## src/rtl/ram_port_arbiter.sv

```systemverilog
// ram_port_arbiter: shares one in-order single-port RAM between the fetch (I)
// and data (D) requesters. Grants are combinational. D wins by default, and a
// starvation counter forces an I grant after StarveLimit consecutive D grants.
// A two-deep tag FIFO remembers who owns each outstanding access. Responses
// are steered back to that owner with no added latency.
module ram_port_arbiter #(
  parameter int AddrWidth   = 32,
  parameter int DataWidth   = 32,
  parameter int StarveLimit = 4
) (
  input  logic                   CLK,
  input  logic                   RST,
  // instruction-fetch requester
  input  logic                   i_req_i,
  input  logic [AddrWidth-1:0]   i_addr_i,
  output logic                   i_gnt_o,
  output logic                   i_rvalid_o,
  output logic [DataWidth-1:0]   i_rdata_o,
  // data requester
  input  logic                   d_req_i,
  input  logic                   d_we_i,
  input  logic [DataWidth/8-1:0] d_be_i,
  input  logic [AddrWidth-1:0]   d_addr_i,
  input  logic [DataWidth-1:0]   d_wdata_i,
  output logic                   d_gnt_o,
  output logic                   d_rvalid_o,
  output logic [DataWidth-1:0]   d_rdata_o,
  // shared RAM port
  output logic                   m_req_o,
  output logic                   m_we_o,
  output logic [DataWidth/8-1:0] m_be_o,
  output logic [AddrWidth-1:0]   m_addr_o,
  output logic [DataWidth-1:0]   m_wdata_o,
  input  logic                   m_rvalid_i,
  input  logic [DataWidth-1:0]   m_rdata_i,
  output logic                   spurious_o
);

  localparam int          BeWidth  = DataWidth / 8;
  localparam logic [3:0]  LimitVal = 4'(StarveLimit);

  // Owner tags of outstanding accesses: 0 = I, 1 = D.
  logic [1:0] r_tagFifo;
  logic       r_wrPtr;
  logic       r_rdPtr;
  logic [1:0] r_count;
  logic [3:0] r_starveCnt;
  logic       r_spurious;

  logic w_full;
  logic w_empty;
  logic w_iWins;
  logic w_iGnt;
  logic w_dGnt;
  logic w_push;
  logic w_pop;
  logic w_stray;
  logic w_headTag;

  assign w_full    = (r_count == 2'd2);
  assign w_empty   = (r_count == 2'd0);
  assign w_headTag = r_tagFifo[r_rdPtr];

  // I wins when D is idle or when D has starved I for StarveLimit grants.
  always_comb begin
    w_iWins = i_req_i && (!d_req_i || (r_starveCnt == LimitVal));
    w_iGnt  = 1'b0;
    w_dGnt  = 1'b0;
    if (!RST && !w_full) begin
      w_iGnt = w_iWins;
      w_dGnt = d_req_i && !w_iWins;
    end
  end

  assign w_push  = w_iGnt | w_dGnt;
  assign w_pop   = m_rvalid_i & ~w_empty;
  assign w_stray = m_rvalid_i & w_empty;

  assign i_gnt_o = w_iGnt;
  assign d_gnt_o = w_dGnt;
  assign m_req_o = w_push;

  // Drive the RAM request fields from whichever requester holds the grant.
  always_comb begin
    m_we_o    = 1'b0;
    m_be_o    = '0;
    m_addr_o  = '0;
    m_wdata_o = '0;
    if (w_iGnt) begin
      m_we_o    = 1'b0;
      m_be_o    = {BeWidth{1'b1}};
      m_addr_o  = i_addr_i;
      m_wdata_o = '0;
    end else if (w_dGnt) begin
      m_we_o    = d_we_i;
      m_be_o    = d_be_i;
      m_addr_o  = d_addr_i;
      m_wdata_o = d_wdata_i;
    end
  end

  // Steer each response to the owner recorded at the head of the tag FIFO.
  assign i_rvalid_o = w_pop & ~w_headTag;
  assign d_rvalid_o = w_pop &  w_headTag;
  assign i_rdata_o  = m_rdata_i;
  assign d_rdata_o  = m_rdata_i;
  assign spurious_o = r_spurious;

  // Tag FIFO: push the owner on each grant and pop on each matched response.
  always_ff @(posedge CLK or posedge RST) begin
    if (RST) begin
      r_tagFifo <= '0;
      r_wrPtr   <= 1'b0;
      r_rdPtr   <= 1'b0;
      r_count   <= 2'd0;
    end else begin
      if (w_push) begin
        r_tagFifo[r_wrPtr] <= w_dGnt;
        r_wrPtr            <= ~r_wrPtr;
      end
      if (w_pop) begin
        r_rdPtr <= ~r_rdPtr;
      end
      case ({w_push, w_pop})
        2'b10:   r_count <= r_count + 2'd1;
        2'b01:   r_count <= r_count - 2'd1;
        default: r_count <= r_count;
      endcase
    end
  end

  // Count D grants that bypass a waiting I; any I grant or idle I clears it.
  always_ff @(posedge CLK or posedge RST) begin
    if (RST) begin
      r_starveCnt <= 4'd0;
    end else if (!i_req_i || w_iGnt) begin
      r_starveCnt <= 4'd0;
    end else if (w_dGnt && (r_starveCnt != LimitVal)) begin
      r_starveCnt <= r_starveCnt + 4'd1;
    end
  end

  // A response with nothing outstanding latches the sticky spurious flag.
  always_ff @(posedge CLK or posedge RST) begin
    if (RST) begin
      r_spurious <= 1'b0;
    end else if (w_stray) begin
      r_spurious <= 1'b1;
    end
  end

endmodule
```

## config.mk

```make
export PLATFORM = asap7
export DESIGN_NAME = ram_port_arbiter
export DESIGN_NICKNAME = d
export VERILOG_FILES = /design/src/rtl/ram_port_arbiter.sv
export SDC_FILE = /design/constraint.sdc
export NUM_CORES = 1
export LEC_CHECK = 0
export ABC_AREA = 1
export ABC_CLOCK_PERIOD_IN_PS = 240
export BUFFER_PORTS_ARGS = -buffer_cell BUFx2_ASAP7_75t_R
export CAP_MARGIN = 20
export CORE_MARGIN = 1.5
export CORE_UTILIZATION = 36
export CORNER = BC
export DETAILED_ROUTE_END_ITERATION = 12
export HOLD_SLACK_MARGIN = 5.0
export PLACE_DENSITY_LB_ADDON = 0.1
export SLEW_MARGIN = 10
export SYNTH_ARGS = -nofsm -noshare
export SYNTH_HDL_FRONTEND = slang
export SYNTH_SLANG_ARGS = --single-unit
```

## constraint.sdc

```tcl
# times in ps, capacitances in fF
create_clock -name CLK -period 240 [get_ports CLK]
set_input_delay 36 -clock CLK [delete_from_list [all_inputs] [get_ports CLK]]
set_output_delay 36 -clock CLK [all_outputs]
set_load 0.5 [all_outputs]
```

; Yosys cells after proc, flatten, opt, wreduce, memory -nomap -nowiden
; Index checks and enable logic that the tools add are counted.
[word_totals]
reg_bits = 11
latch_bits = 0
mem_bits_rw = 0
mem_bits_ro = 0
out_inout_bits = 139
elab_cells = 59
n_memories = 0
[op_classes]
addsub = 3
multipliers = 0
n_div = 0
order_cmp = 3
eq_ne = 5
shift = 0
mux = 18
bitwise_logic = 9
n_reduce_logical = 15
[ops]
columns = operator, n
row1 = $mux W32, 4
row2 = $mux W4, 4
row3 = $mux W1, 7
row4 = $logic_and A1 B1 Y1, 5
row5 = $logic_not A1 Y1, 5
row6 = $add A4 B1 Y4 const B, 1
row7 = $and A1 B1 Y1, 4
row8 = $eq A2 B2 Y1 const B, 2
row9 = $eq A4 B3 Y1 const B, 1
row10 = $lt A1 B2 Y1 const B, 2
row11 = $ne A4 B3 Y1 const B, 1
row12 = $not A1 Y1, 4
row13 = $pmux W2 S2, 1
row14 = $reduce_bool A2 Y1, 2
row15 = $add A2 B1 Y2 const B, 1
row16 = $bwmux W2, 1
row17 = $eq A2 B1 Y1 const B, 1
row18 = $logic_not A2 Y1, 1
row19 = $logic_or A1 B1 Y1, 2
row20 = $sub A2 B1 Y2 const B, 1
row21 = $demux W1 S1, 1
row22 = $ge A1 B1 Y1 const B, 1
row23 = $or A1 B1 Y1, 1

; Depth between registers and ports, before layout
; Gate-level depths: netlist of run 1.
[logic_depth]
ltp_word = 9
mapped_depth = 8
depth_no_buf = 7

; Worst setup path before layout of run 1
; OpenSTA, ideal clock, no wires.
[synth_path]
path_type = reg-to-output
startpoint = reg r_count[1]
endpoint = out m_wdata_o[10]
arrival_ps = 184.8
t_required_ps = 204.0
setup_slack_ps = 19.2
stages_incl_launch_ff = 9
n_path_buf = 2
cell_sequence = DFFASRHQNx1 INVx4 AOI21x1 NAND2x2 AO21x2 BUFx12f INVx8 BUFx12f AND2x4
[synth_via]
elab_chain_len = 6
elab_cells_between_ends = 7
cone_classes = eq/ne (1) / mux (4) / reduce/logical (2)
[synth_rtl]
columns = item, line
row1 = "start, declared", 46  ; logic [1:0] r_count;
row2 = "start signal, assigned", 125  ; 2'b10: r_count <= r_count + 2'd1;
row3 = "start signal, assigned", 126  ; 2'b01: r_count <= r_count - 2'd1;
row4 = "start signal, assigned", 127  ; default: r_count <= r_count;
row5 = $eq A2 B2 Y1 (*), 60  ; assign w_full = (r_count == 2'd2);
row6 = $logic_not A1 Y1 (*), 69  ; if (!RST && !w_full) begin
row7 = $logic_and A1 B1 Y1 (*), 69
row8 = $mux W1, 69
row9 = $mux W32, 94  ; end else if (w_dGnt) begin
row10 = $mux W32 (*), 89  ; if (w_iGnt) begin
row11 = "end, declared", 33  ; output logic [DataWidth-1:0] m_wdata_o,
; Every way passes the cells marked *; elsewhere a longest branch is shown, timed or not.

; Worst setup path in the final report of run 1
[layout_path]
startpoint = reg r_starveCnt[3]
endpoint = out m_addr_o[10]
[layout_via]
elab_chain_len = 8
elab_cells_between_ends = 9
cone_classes = eq/ne (1) / mux (4) / reduce/logical (4)
[layout_rtl]
columns = item, line
row1 = "start, declared", 47  ; logic [3:0] r_starveCnt;
row2 = "start signal, assigned", 139  ; r_starveCnt <= r_starveCnt + 4'd1;
row3 = $eq A4 B3 Y1 (*), 66  ; w_iWins = i_req_i && (!d_req_i || (r_starveCnt == LimitVal));
row4 = $logic_or A1 B1 Y1 (*), 66
row5 = $logic_and A1 B1 Y1 (*), 66
row6 = $logic_not A1 Y1, 71  ; w_dGnt = d_req_i && !w_iWins;
row7 = $logic_and A1 B1 Y1, 71
row8 = $mux W1, 69
row9 = $mux W32, 94
row10 = $mux W32 (*), 89
row11 = "end, declared", 32  ; output logic [AddrWidth-1:0] m_addr_o,
; Marks and branches as above.

==> out/summary.txt, run 1 <==
status = complete, no violations
Starting Density = 0.368
antenna cells = 0
worst slew pin tran = 52.6 ps
number of CTS-inserted buffers = 3
critical path class = flop to output pin
Pint = 0.379 mW
Netlist Area Pre-Place = 29.7 sq um
most area-consuming cells after synthesis = BUFx2 (17%), OAI22x1 (16%), AND2x4 (14%)
leak pwr = 27.7 nW
crit-path max FO = 28
combinational power share = 0.737
port bufs = 180
# nets final = 576
Avg WL per Cell = 1.87 microns
clock sinks = 11
Hold Fails Final Rpt = 0
flip-flop and latch count after synthesis = 11
Cells after Synth = 291
first-pass GRT wire length = 1360 microns
RSZ-0062 raised after global routing = yes
sequential share of power = 0.190
PD cells = 14500 mW/mm^2
Row Count = 33
DRC violations left = 0
routability congestion estimate = 0.544
hold wc startpoint = m_rvalid_i
Reg2Reg Depth = 7
max-cap viol count = 0
Iter 0 DRT Violations = 39
RR Startpoint = r_count[1]$_DFFE_PP0P_
reg-to-reg setup timing slack = 46 ps
yosys warns = 1
placed insts = 483
Routed Antenna Nets = 0
Area Growth Syn to Fin = 43.7%
fmax = 4200 MHz
CTS clk-pin slew, worst paths = 15 ps
via count = 2703
CTS root buffer = BUFx2
Crit. End Element = output pin
Avg Cell Area, Syn = 0.102 sq um
Worst Clk Skew = 1.59 ps
Vias/cell = 5.37
Chip Height = 12.1 microns
IO Pins = 277
Finish-stage setup viols = 0
final std cells w/o fill = 503
Hold Crit Depth = 2
routed wire length = 941 microns
Setup crit start kind = flop
Worst slew margin = 0.835
pin count of the biggest net entering global routing = 35
total iterations of the first detailed-routing run = 2
hold-fix buffers at CTS = 0
Synth cell types = 22
sequential fraction of the synthesis area = 0.140
fraction of layout cells with a size suffix above 1 = 0.606
Final HPWL DP = 829 microns
H-tree levels = 1
Die Width = 12.1 microns
Longest Clk Path Bufs = 2
Switching Fraction = 0.388
vias in the first global route = 2513
WP data required = 204 ps
Reg-to-Reg End = r_count[0]$_DFFE_PP0P_
Synth top area share = 0.167
Setup WS pre-CTS = 20.5 ps
total track usage = 0.0721
fillers = 492
period utilisation layout = 0.992
GRT overflow = 0
Worst Hold Path EP = spurious_o$_DFFE_PP0P_
cell taking the most area after synthesis = BUFx2
Worst VDD drop = 3.31 mV
Die Area = 146 sq um
CTS tree = built
Slew Limit Fails = 0
Min Clock Period, post-route = 238 ps
P_sw = 0.240 mW
fin worst setup slack = 1.95 ps
Worst Path Arrival = 202 ps
clock power share = 0.073
Min-Delay Path Class = input port to flop
Clk Latency, worst-skew pair = 29 ps
CORE AREA = 80.8 sq um
## synth_stat cells, drive strengths merged
cell / number
AND2: 38
AO21: 5
AOI21: 5
BUF: 75
DFFASRHQN: 11
INV: 85
NAND2: 11
NOR2: 6
NOR3: 1
OA21: 3
OAI21: 11
OAI22: 32
TIEHI: 1
XNOR2: 2
XOR2: 5
## through the flow
step / utilization / hold WS, ps / cell area, sq um / TNS (ps) / power, mW
floorplan: - / 37.4 / 30.2 / 0 / 0.434
global placement: 0.493 / 44.8 / 39.8 / 0 / 0.530
detailed placement: 0.493 / 44.9 / 39.8 / 0 / 0.531
CTS: 0.501 / 18.2 / 40.5 / -6.42 / 0.582
global route: 0.528 / 17.8 / 42.7 / -67.4 / 0.648
finish: 0.528 / 18.9 / 42.7 / 0 / 0.619
## power by group through the flow
| stage | clock, mW | combinational (mW) | sequential [mW] |
|---|---|---|---|
| after CTS | 0.0463 | 0.416 | 0.119 |
| after floorplan | 0 | 0.308 | 0.126 |
| final | 0.0453 | 0.456 | 0.118 |
| after global routing | 0.0492 | 0.478 | 0.120 |
| after detailed placement | 0 | 0.410 | 0.121 |
| after global placement | 0 | 0.409 | 0.120 |
## state kept, by name, summed over array words and instances (netlist names)
register,count
r_starveCnt,4
r_count,2
r_tagFifo,2
r_rdPtr,1
r_wrPtr,1
spurious_o,1
## final cells by class
cell class / instances / area, sq um / share of cell area
repair inverters: 1 / 0.102 / 0.00239
tie cells: 11 / 0.481 / 0.0113
flip-flops and latches: 11 / 4.17 / 0.0977
repair buffers: 206 / 16.7 / 0.390
inverters: 85 / 3.88 / 0.0908
well taps: 66 / 1.92 / 0.0451
clock buffers: 4 / 0.292 / 0.00683
multi-input cells: 119 / 15.2 / 0.356
## layout by cell type (no fill, tap or decap), drive strengths merged
cell type    n
BUF        210
INV         86
AND2        38
OAI22       32
OAI21       11
DFFASRHQN   11
TIEHI       11
NAND2       11
NOR2         6
AOI21        5
XOR2         5
AO21         5
OA21         3
XNOR2        2
NOR3         1
## cells by family (layout without fill, tap and decap cells)
group / Yosys count / after routing / share of synthesized area
buffers and inverters: 160 / 296 / 0.347
AO/OA/AOI/OAI: 56 / 56 / 0.245
other: 1 / 11 / 0.00147
flip-flops: 11 / 11 / 0.140
AND/OR/NAND/NOR: 56 / 56 / 0.228
XOR/XNOR: 7 / 7 / 0.0378
## worst max-delay path by stage
stage	startpoint	to	slack [ps]	depth (start not counted)
5_1_grt	r_count[1]$_DFFE_PP0P_	m_addr_o[10]	-4	8
6_report	r_starveCnt[3]$_DFFE_PP0P_	m_addr_o[10]	2	8
2_1_floorplan	r_count[1]$_DFFE_PP0P_	m_wdata_o[10]	19	8
3_5_place_dp	r_count[1]$_DFFE_PP0P_	m_addr_o[17]	20	7
4_1_cts	r_count[1]$_DFFE_PP0P_	m_we_o	-1	7
3_3_place_gp	r_count[1]$_DFFE_PP0P_	m_addr_o[18]	24	7
## critical path, cell delays in order, from the launching register on
cell	delay (ps)
DFFASRHQNx1	48
INVx2	14
NOR2x1	10
NAND2x1	11
AOI21x1	11
NAND2x2	13
BUFx12f	17
OAI22x1	17
BUFx3	16
## timing repair
item	4_1_cts	5_1_grt
endpoints found under the setup margin	59	66
setup buffers	3	10
cloned	0	3
pin swaps	0	3
resized for setup	2	35
endpoints found under the hold margin	0	0
## per-layer routing
| metal | up-vias | global-route usage | wire length, microns |
|---|---|---|---|
| M4 | 158 | 0.0465 | 149 |
| M5 | 36 | 0.0529 | 138 |
| M2 | 1197 | 0.140 | 304 |
| M1 | 1081 | - | - |
| M3 | 231 | 0.118 | 341 |
| M7 | - | 0 | 0 |
| M6 | 0 | 0.00676 | 7 |
Note: power is estimated with default switching activity, not from simulation.
==> run 2: changes to the inputs <==
--- a/config.mk
+++ b/config.mk
@@ -5,16 +5,17 @@
 export SDC_FILE = /design/constraint.sdc
 export NUM_CORES = 1
 export LEC_CHECK = 0
-export ABC_AREA = 1
+export ABC_AREA = 0
 export ABC_CLOCK_PERIOD_IN_PS = 240
 export BUFFER_PORTS_ARGS = -buffer_cell BUFx2_ASAP7_75t_R
 export CAP_MARGIN = 20
 export CORE_MARGIN = 1.5
-export CORE_UTILIZATION = 36
+export CORE_UTILIZATION = 33
 export CORNER = BC
 export DETAILED_ROUTE_END_ITERATION = 12
 export HOLD_SLACK_MARGIN = 5.0
 export PLACE_DENSITY_LB_ADDON = 0.1
+export RECOVER_POWER = 25
 export SLEW_MARGIN = 10
 export SYNTH_ARGS = -nofsm -noshare
 export SYNTH_HDL_FRONTEND = slang
==> run 2 against run 1 <==
Compared with the run above:
- synthesized area down 20%
- critical endpoint is now m_wdata_o[11]
- global-route usage up 0.61 points
- clock skew up 0.99 ps
- sequential share of layout area up 2.3 points
- final cell count down 18%
- via count up 1.0%
- clock power up 54%
- flip-flop and latch count unchanged
- worst setup slack better by 1.1 ps
- register-to-register slack better by 15 ps
==> out/summary.txt, run 2 <==
status = complete, no violations
pin count of the biggest net entering global routing = 41
via count = 2731
Longest Clk Path Bufs = 2
Die Width = 11.5 microns
Worst Clk Skew = 2.59 ps
DRC violations left = 0
reg-to-reg setup timing slack = 62 ps
Multi-input gate area = 12.6 sq um
Crit. End Element = output pin
Synth top area share = 0.241
RSZ-0062 raised after global routing = yes
Cells after Synth = 227
PD cells = 14300 mW/mm^2
count leader, synth = BUFx2
Pint = 0.318 mW
IO Pins = 277
Worst Path Arrival = 201 ps
number of CTS-inserted buffers = 3
total track usage = 0.0782
flip-flop and latch count after synthesis = 11
Post-synth top cells = BUFx2 (79), AND3x1 (39), AO32x1 (32)
port bufs = 180
CTS root buffer = BUFx2
fin worst setup slack = 3.06 ps
Starting Density = 0.337
most frequent cells in the layout = BUFx2 (166), AND3x1 (39), AO32x1 (32)
placed insts = 402
fraction of layout cells with a size suffix above 1 = 0.639
Chip Height = 11.5 microns
Iter 0 DRT Violations = 71
Reg-to-Reg End = r_starveCnt[3]$_DFFE_PP0P_
Routed Antenna Nets = 0
RR Startpoint = r_count[0]$_DFFE_PP0P_
cell taking the most area after synthesis = BUFx2
source of the critical timing path = r_count[0]$_DFFE_PP0P_
Avg WL per Cell = 2.33 microns
Hold Fails Final Rpt = 0
Power Total = 0.494 mW
vias in the first global route = 2417
Final HPWL DP = 786 microns
clock power share = 0.141
CTS tree = built
simple-gate share of the synthesized area = 0.216
CTS clk-pin slew, worst paths = 17 ps
Finish-stage setup viols = 0
leading cell type in the layout, fill and taps excluded = BUFx2
routed wire length = 957 microns
Slew Limit Fails = 0
routability congestion estimate = 0.525
Synth cell types = 27
Row Count = 31
critical path capture point = m_wdata_o[11]
sequential share of power = 0.227
# nets final = 488
fillers = 428
Worst slew margin = 0.808
yosys warns = 1
crit-path max FO = 40
Min-Delay Path Class = input port to async pin
XOR/XNOR Fraction of Synth Area = 0.0269
Avg Cell Area, Syn = 0.105 sq um
combinational power share = 0.632
worst-path cell chain = INVx1 > OA211x2 > BUFx5 > AND3x1 > BUFx2
WP data required = 204 ps
Vias/cell = 6.64
clock sinks = 11
most area-consuming cells after synthesis = BUFx2 (24%), DFFASRHQNx1 (17%), AO32x1 (16%)
max FFs per register = 4
total iterations of the first detailed-routing run = 4
largest registers = r_starveCnt (4), r_count (2), r_tagFifo (2)
Setup crit start kind = flop
complex-gate fraction of the synthesized area = 0.274
Netlist Area Pre-Place = 23.9 sq um
synthesized-area fraction occupied by adder cells = 0
fraction of registers with async set or reset after synthesis = 1.00
Final Core Density = 0.488
sequential fraction of the synthesis area = 0.175
GRT overflow = 0
critical path's slowest cell = DFFASRHQNx1
max incr delay on CP = 45 ps
Most flops, register = r_starveCnt
worst slew pin tran = 61.5 ps
Reg2Reg Depth = 5
largest family of logic cells by synthesized area = buffers and inverters
period utilisation layout = 0.987
antenna cells = 0
H-tree levels = 1
Clk Latency, worst-skew pair = 30 ps
leak pwr = 20.9 nW
CORE AREA = 71.0 sq um
Die Area = 132 sq um
Switching Fraction = 0.356
fmax = 4220 MHz
Worst VDD drop = 3.50 mV
final std cells w/o fill = 411
hold-fix buffers at CTS = 0
Setup WS pre-CTS = 28.6 ps
main flop type after synthesis = DFFASRHQNx1
Area Growth Syn to Fin = 44.9%
Register Area = 4.17 sq um
max-cap viol count = 0
critical path class = flop to output pin
Min Clock Period, post-route = 237 ps
first-pass GRT wire length = 1360 microns
P_sw = 0.176 mW
-- run 2: cell count changes in the layout (fill, tap and decap cells not counted), sizes merged, moves of 3 or more --
cell / previous run / this run
AO32: 0 / 32
OAI21: 11 / 1
AND2: 38 / 8
OAI22: 32 / 2
AND3: 0 / 39
BUF: 210 / 195
OA21: 3 / 7
XOR2: 5 / 0
NOR2: 6 / 3
INV: 86 / 14
NAND2: 11 / 4
-- run 2: per-stage QoR --
| step | hold WS [ps] | TNS, ps | cell area, sq um |
|---|---|---|---|
| 2_1_floorplan | 36.8 | 0 | 24.3 |
| 3_3_place_gp | 39.3 | 0 | 33.3 |
| 3_5_place_dp | 38.6 | 0 | 33.3 |
| 4_1_cts | 21.6 | -0.179 | 33.9 |
| 5_1_grt | 27.4 | -66.3 | 34.6 |
| 6_report | 27.5 | 0 | 34.6 |
-- run 2: logic make-up (layout without fill, tap and decap cells) --
kind of cell              after synthesis  count (layout)
DFF                                    11              11
xor gates and xnor gates                4               4
buffers and inverters                  98             209
other                                   1              11
AOI/OAI and AO/OA                      56              56
and+or+nand+nor                        57              58
-- run 2: power by group through the flow --
stage	registers, mW	logic [mW]	clock network [mW]
finish	0.112	0.312	0.0696
global route	0.114	0.327	0.0724
CTS	0.112	0.305	0.0708
detailed placement	0.114	0.302	0
global placement	0.114	0.302	0
floorplan	0.114	0.216	0
-- run 2: critical path: cells and delay by family, from the launching register on --
kind | cells | cell delay, ps
AOI/OAI and AO/OA | 1 | 28
buffers and inverters | 3 | 58
DFF | 1 | 45
and+or+nand+nor | 1 | 25
-- run 2: layout make-up --
| cell class | count | share of cell area |
|---|---|---|
| Timing Repair Buffer | 191 | 0.417 |
| Multi-Input combinational cell | 118 | 0.363 |
| Sequential cell | 11 | 0.120 |
| Tap cell | 62 | 0.0522 |
| Inverter | 13 | 0.0181 |
| Tie cell | 11 | 0.0139 |
| Clock buffer | 4 | 0.0131 |
| Timing Repair inverter | 1 | 0.00253 |
-- run 2: worst min-delay path by stage --
stage	start	to	slack, ps	depth (start not counted)
floorplan	r_tagFifo[1]$_DFFE_PP0P_	r_tagFifo[1]$_DFFE_PP0P_	37	1
global placement	r_tagFifo[1]$_DFFE_PP0P_	r_tagFifo[1]$_DFFE_PP0P_	39	1
detailed placement	r_tagFifo[0]$_DFFE_PP0P_	r_tagFifo[0]$_DFFE_PP0P_	39	1
CTS	RST	r_count[0]$_DFFE_PP0P_	22	3
global route	RST	r_count[1]$_DFFE_PP0P_	27	3
finish	RST	r_starveCnt[3]$_DFFE_PP0P_	27	3
-- run 2: timing repair --
| item | CTS | global route |
|---|---|---|
| setup buffers | 1 | 2 |
| setup endpoints to repair | 35 | 65 |
| gates resized for setup | 3 | 22 |
| pin swaps | 2 | 8 |
| cloned | 0 | 2 |
-- run 2: metal layers --
metal	GRT usage	part of all wire	vias up	wire length (microns)
M1	-	-	987	-
M2	0.168	0.33	1271	316
M3	0.124	0.39	277	375
M4	0.0410	0.15	154	139
M5	0.0506	0.12	42	113
M6	0.0108	0.013	0	12
M7	0	0	-	0
==> run 3: changes to the inputs <==
--- a/config.mk
+++ b/config.mk
@@ -9,7 +9,7 @@
 export ABC_CLOCK_PERIOD_IN_PS = 240
 export BUFFER_PORTS_ARGS = -buffer_cell BUFx2_ASAP7_75t_R
 export CAP_MARGIN = 20
-export CORE_MARGIN = 1.5
+export CORE_MARGIN = 1.2
 export CORE_UTILIZATION = 33
 export CORNER = BC
 export DETAILED_ROUTE_END_ITERATION = 12
==> run 3 against run 2 <==
Compared with the run above:
- sequential power about the same
- global-route usage up 1.4 points
- clock-buffer cell count is the same
- clock skew is 1.0 ps lower
- via count shrank 0.37%
- largest cell class unchanged
- clock power shrank 34%
- flip-flop and latch count stayed put
- largest power group unchanged
- critical endpoint is now m_addr_o[6]
==> out/summary.txt, run 3 (same netlist as run 2, synthesis figures left out) <==
CORE AREA = 68.2 sq um
Finish-stage setup viols = 0
clock sinks = 11
max-cap viol count = 0
Chip Height = 10.9 microns
Worst Path Arrival = 203 ps
Die Area = 119 sq um
# nets final = 489
Setup crit start kind = flop
Iter 0 DRT Violations = 84
Worst Clk Skew = 1.58 ps
placed insts = 400
Vias/cell = 6.64
Avg WL per Cell = 2.37 microns
CTS tree = built
port bufs = 180
worst slew pin tran = 55.4 ps
Final HPWL DP = 813 microns
pin count of the biggest net entering global routing = 41
Multi-input gate area = 12.4 sq um
largest registers = r_starveCnt (4), r_count (2), r_tagFifo (2)
fillers = 410
RSZ-0062 raised after global routing = yes
Starting Density = 0.350
status = complete, no violations
final std cells w/o fill = 410
Clk Latency, worst-skew pair = 30 ps
vias in the first global route = 2541
critical path's slowest cell = DFFASRHQNx1
Longest Clk Path Bufs = 2
Min-Delay Path Class = input port to flop
hold_ws = 27.9 ps
first-pass GRT wire length = 1420 microns
Crit. End Element = output pin
most frequent cells in the layout = BUFx2 (153), BUFx3 (41), AND3x1 (39)
max FFs per register = 4
Row Count = 30
CTS clk-pin slew, worst paths = 16 ps
critical path class = flop to output pin
fmax = 4190 MHz
WP data required = 204 ps
H-tree levels = 1
Routed Antenna Nets = 0
most used cell, CP = NAND2x2
fraction of layout cells with a size suffix above 1 = 0.640
Min Clock Period, post-route = 239 ps
PD cells = 13700 mW/mm^2
Hold Fails Final Rpt = 0
Post-Layout Inst Area = 34.7 sq um
GRT overflow = 0
Slew Limit Fails = 0
hold-fix buffers at CTS = 0
crit-path max FO = 17
Die Width = 10.9 microns
CP delay by family, top = simple AND/OR/NAND/NOR gates
number of CTS-inserted buffers = 3
DRC violations left = 0
leading cell type in the layout, fill and taps excluded = BUFx2
period utilisation layout = 0.994
antenna cells = 0
via count = 2721
max incr delay on CP = 52 ps
TNS Setup = 0 ps
IO Pins = 277
Area Growth Syn to Fin = 45.1%
CP Buf/Inv Count = 2
total iterations of the first detailed-routing run = 4
worst-path cell chain = NAND2x2 > OR4x1 > NAND2x2 > INVx5 > AO32x1 > BUFx3
Most flops, register = r_starveCnt
Worst VDD drop = 3.50 mV
total track usage = 0.0917
Final Core Density = 0.508
reg-to-reg setup timing slack = 65 ps
routed wire length = 972 microns
Cell Area, Placed = 33.2 sq um
leak pwr = 21.1 nW
Register Area = 4.17 sq um
CTS root buffer = BUFx2
Worst slew margin = 0.827
routability congestion estimate = 0.578
-- run 3: cell count changes in the layout (fill, tap and decap cells not counted) --
cell	change
AND2x4	-1
BUFx2	-13
BUFx5	+1
BUFx12	-1
BUFx3	+15
-- run 3: area by class of cell --
| class | count | share of cell area |
|---|---|---|
| repair inverters | 1 | 0.00252 |
| flip-flops and latches | 11 | 0.120 |
| repair buffers | 193 | 0.428 |
| tie cells | 11 | 0.0139 |
| multi-input cells | 117 | 0.358 |
| inverters | 13 | 0.0181 |
| well taps | 60 | 0.0505 |
| clock buffers | 4 | 0.00841 |
-- run 3: where the power goes --
group / switching [mW] / total, mW / internal, mW
logic: 0.127 / 0.316 / 0.189
clock network: 0.0238 / 0.0459 / 0.0221
registers: 0.0222 / 0.112 / 0.0901
-- run 3: final timing paths --
check,end,depth (start not counted),start
min,r_count[1]$_DFFE_PP0P_,4,m_rvalid_i
max,m_addr_o[6],6,r_starveCnt[1]$_DFFE_PP0P_
min in group asynchronous,r_starveCnt[0]$_DFFE_PP0P_,3,RST
min reg2reg,r_tagFifo[1]$_DFFE_PP0P_,1,r_tagFifo[1]$_DFFE_PP0P_
max reg2reg,r_starveCnt[3]$_DFFE_PP0P_,5,r_count[0]$_DFFE_PP0P_
max in group asynchronous,r_count[0]$_DFFE_PP0P_,3,RST
-- run 3: routing by layer --
| layer | wire length (microns) | global-route usage | vias to the layer above |
|---|---|---|---|
| M1 | - | - | 988 |
| M2 | 294 | 0.169 | 1265 |
| M3 | 400 | 0.159 | 255 |
| M4 | 126 | 0.0465 | 172 |
| M5 | 138 | 0.0736 | 39 |
| M6 | 9 | 0.0101 | 2 |
| M7 | 3 | 0.00341 | - |
-- run 3: worst register-to-register path, stage by stage, from the launching register on --
cell and delay [ps]:
DFFASRHQNx1 44, INVx1 17, OA211x2 27, BUFx5 28, AND4x1 30, OA21x2 16
-- run 3: repair_timing --
| item | in CTS | in global routing |
|---|---|---|
| pin swaps | 2 | 1 |
| resized for setup | 4 | 38 |
| setup buffers | 4 | 1 |
| gates cloned | 1 | 0 |
| setup endpoints to repair | 65 | 69 |
-- run 3: stage by stage --
| step | worst slack, ps | power [mW] |
|---|---|---|
| 4_1_cts | -0.619 | 0.467 |
| 3_3_place_gp | 17.9 | 0.416 |
| 5_1_grt | -4.49 | 0.495 |
| 2_1_floorplan | 32.3 | 0.330 |
| 6_report | 1.40 | 0.474 |
| 3_5_place_dp | 16.8 | 0.416 |
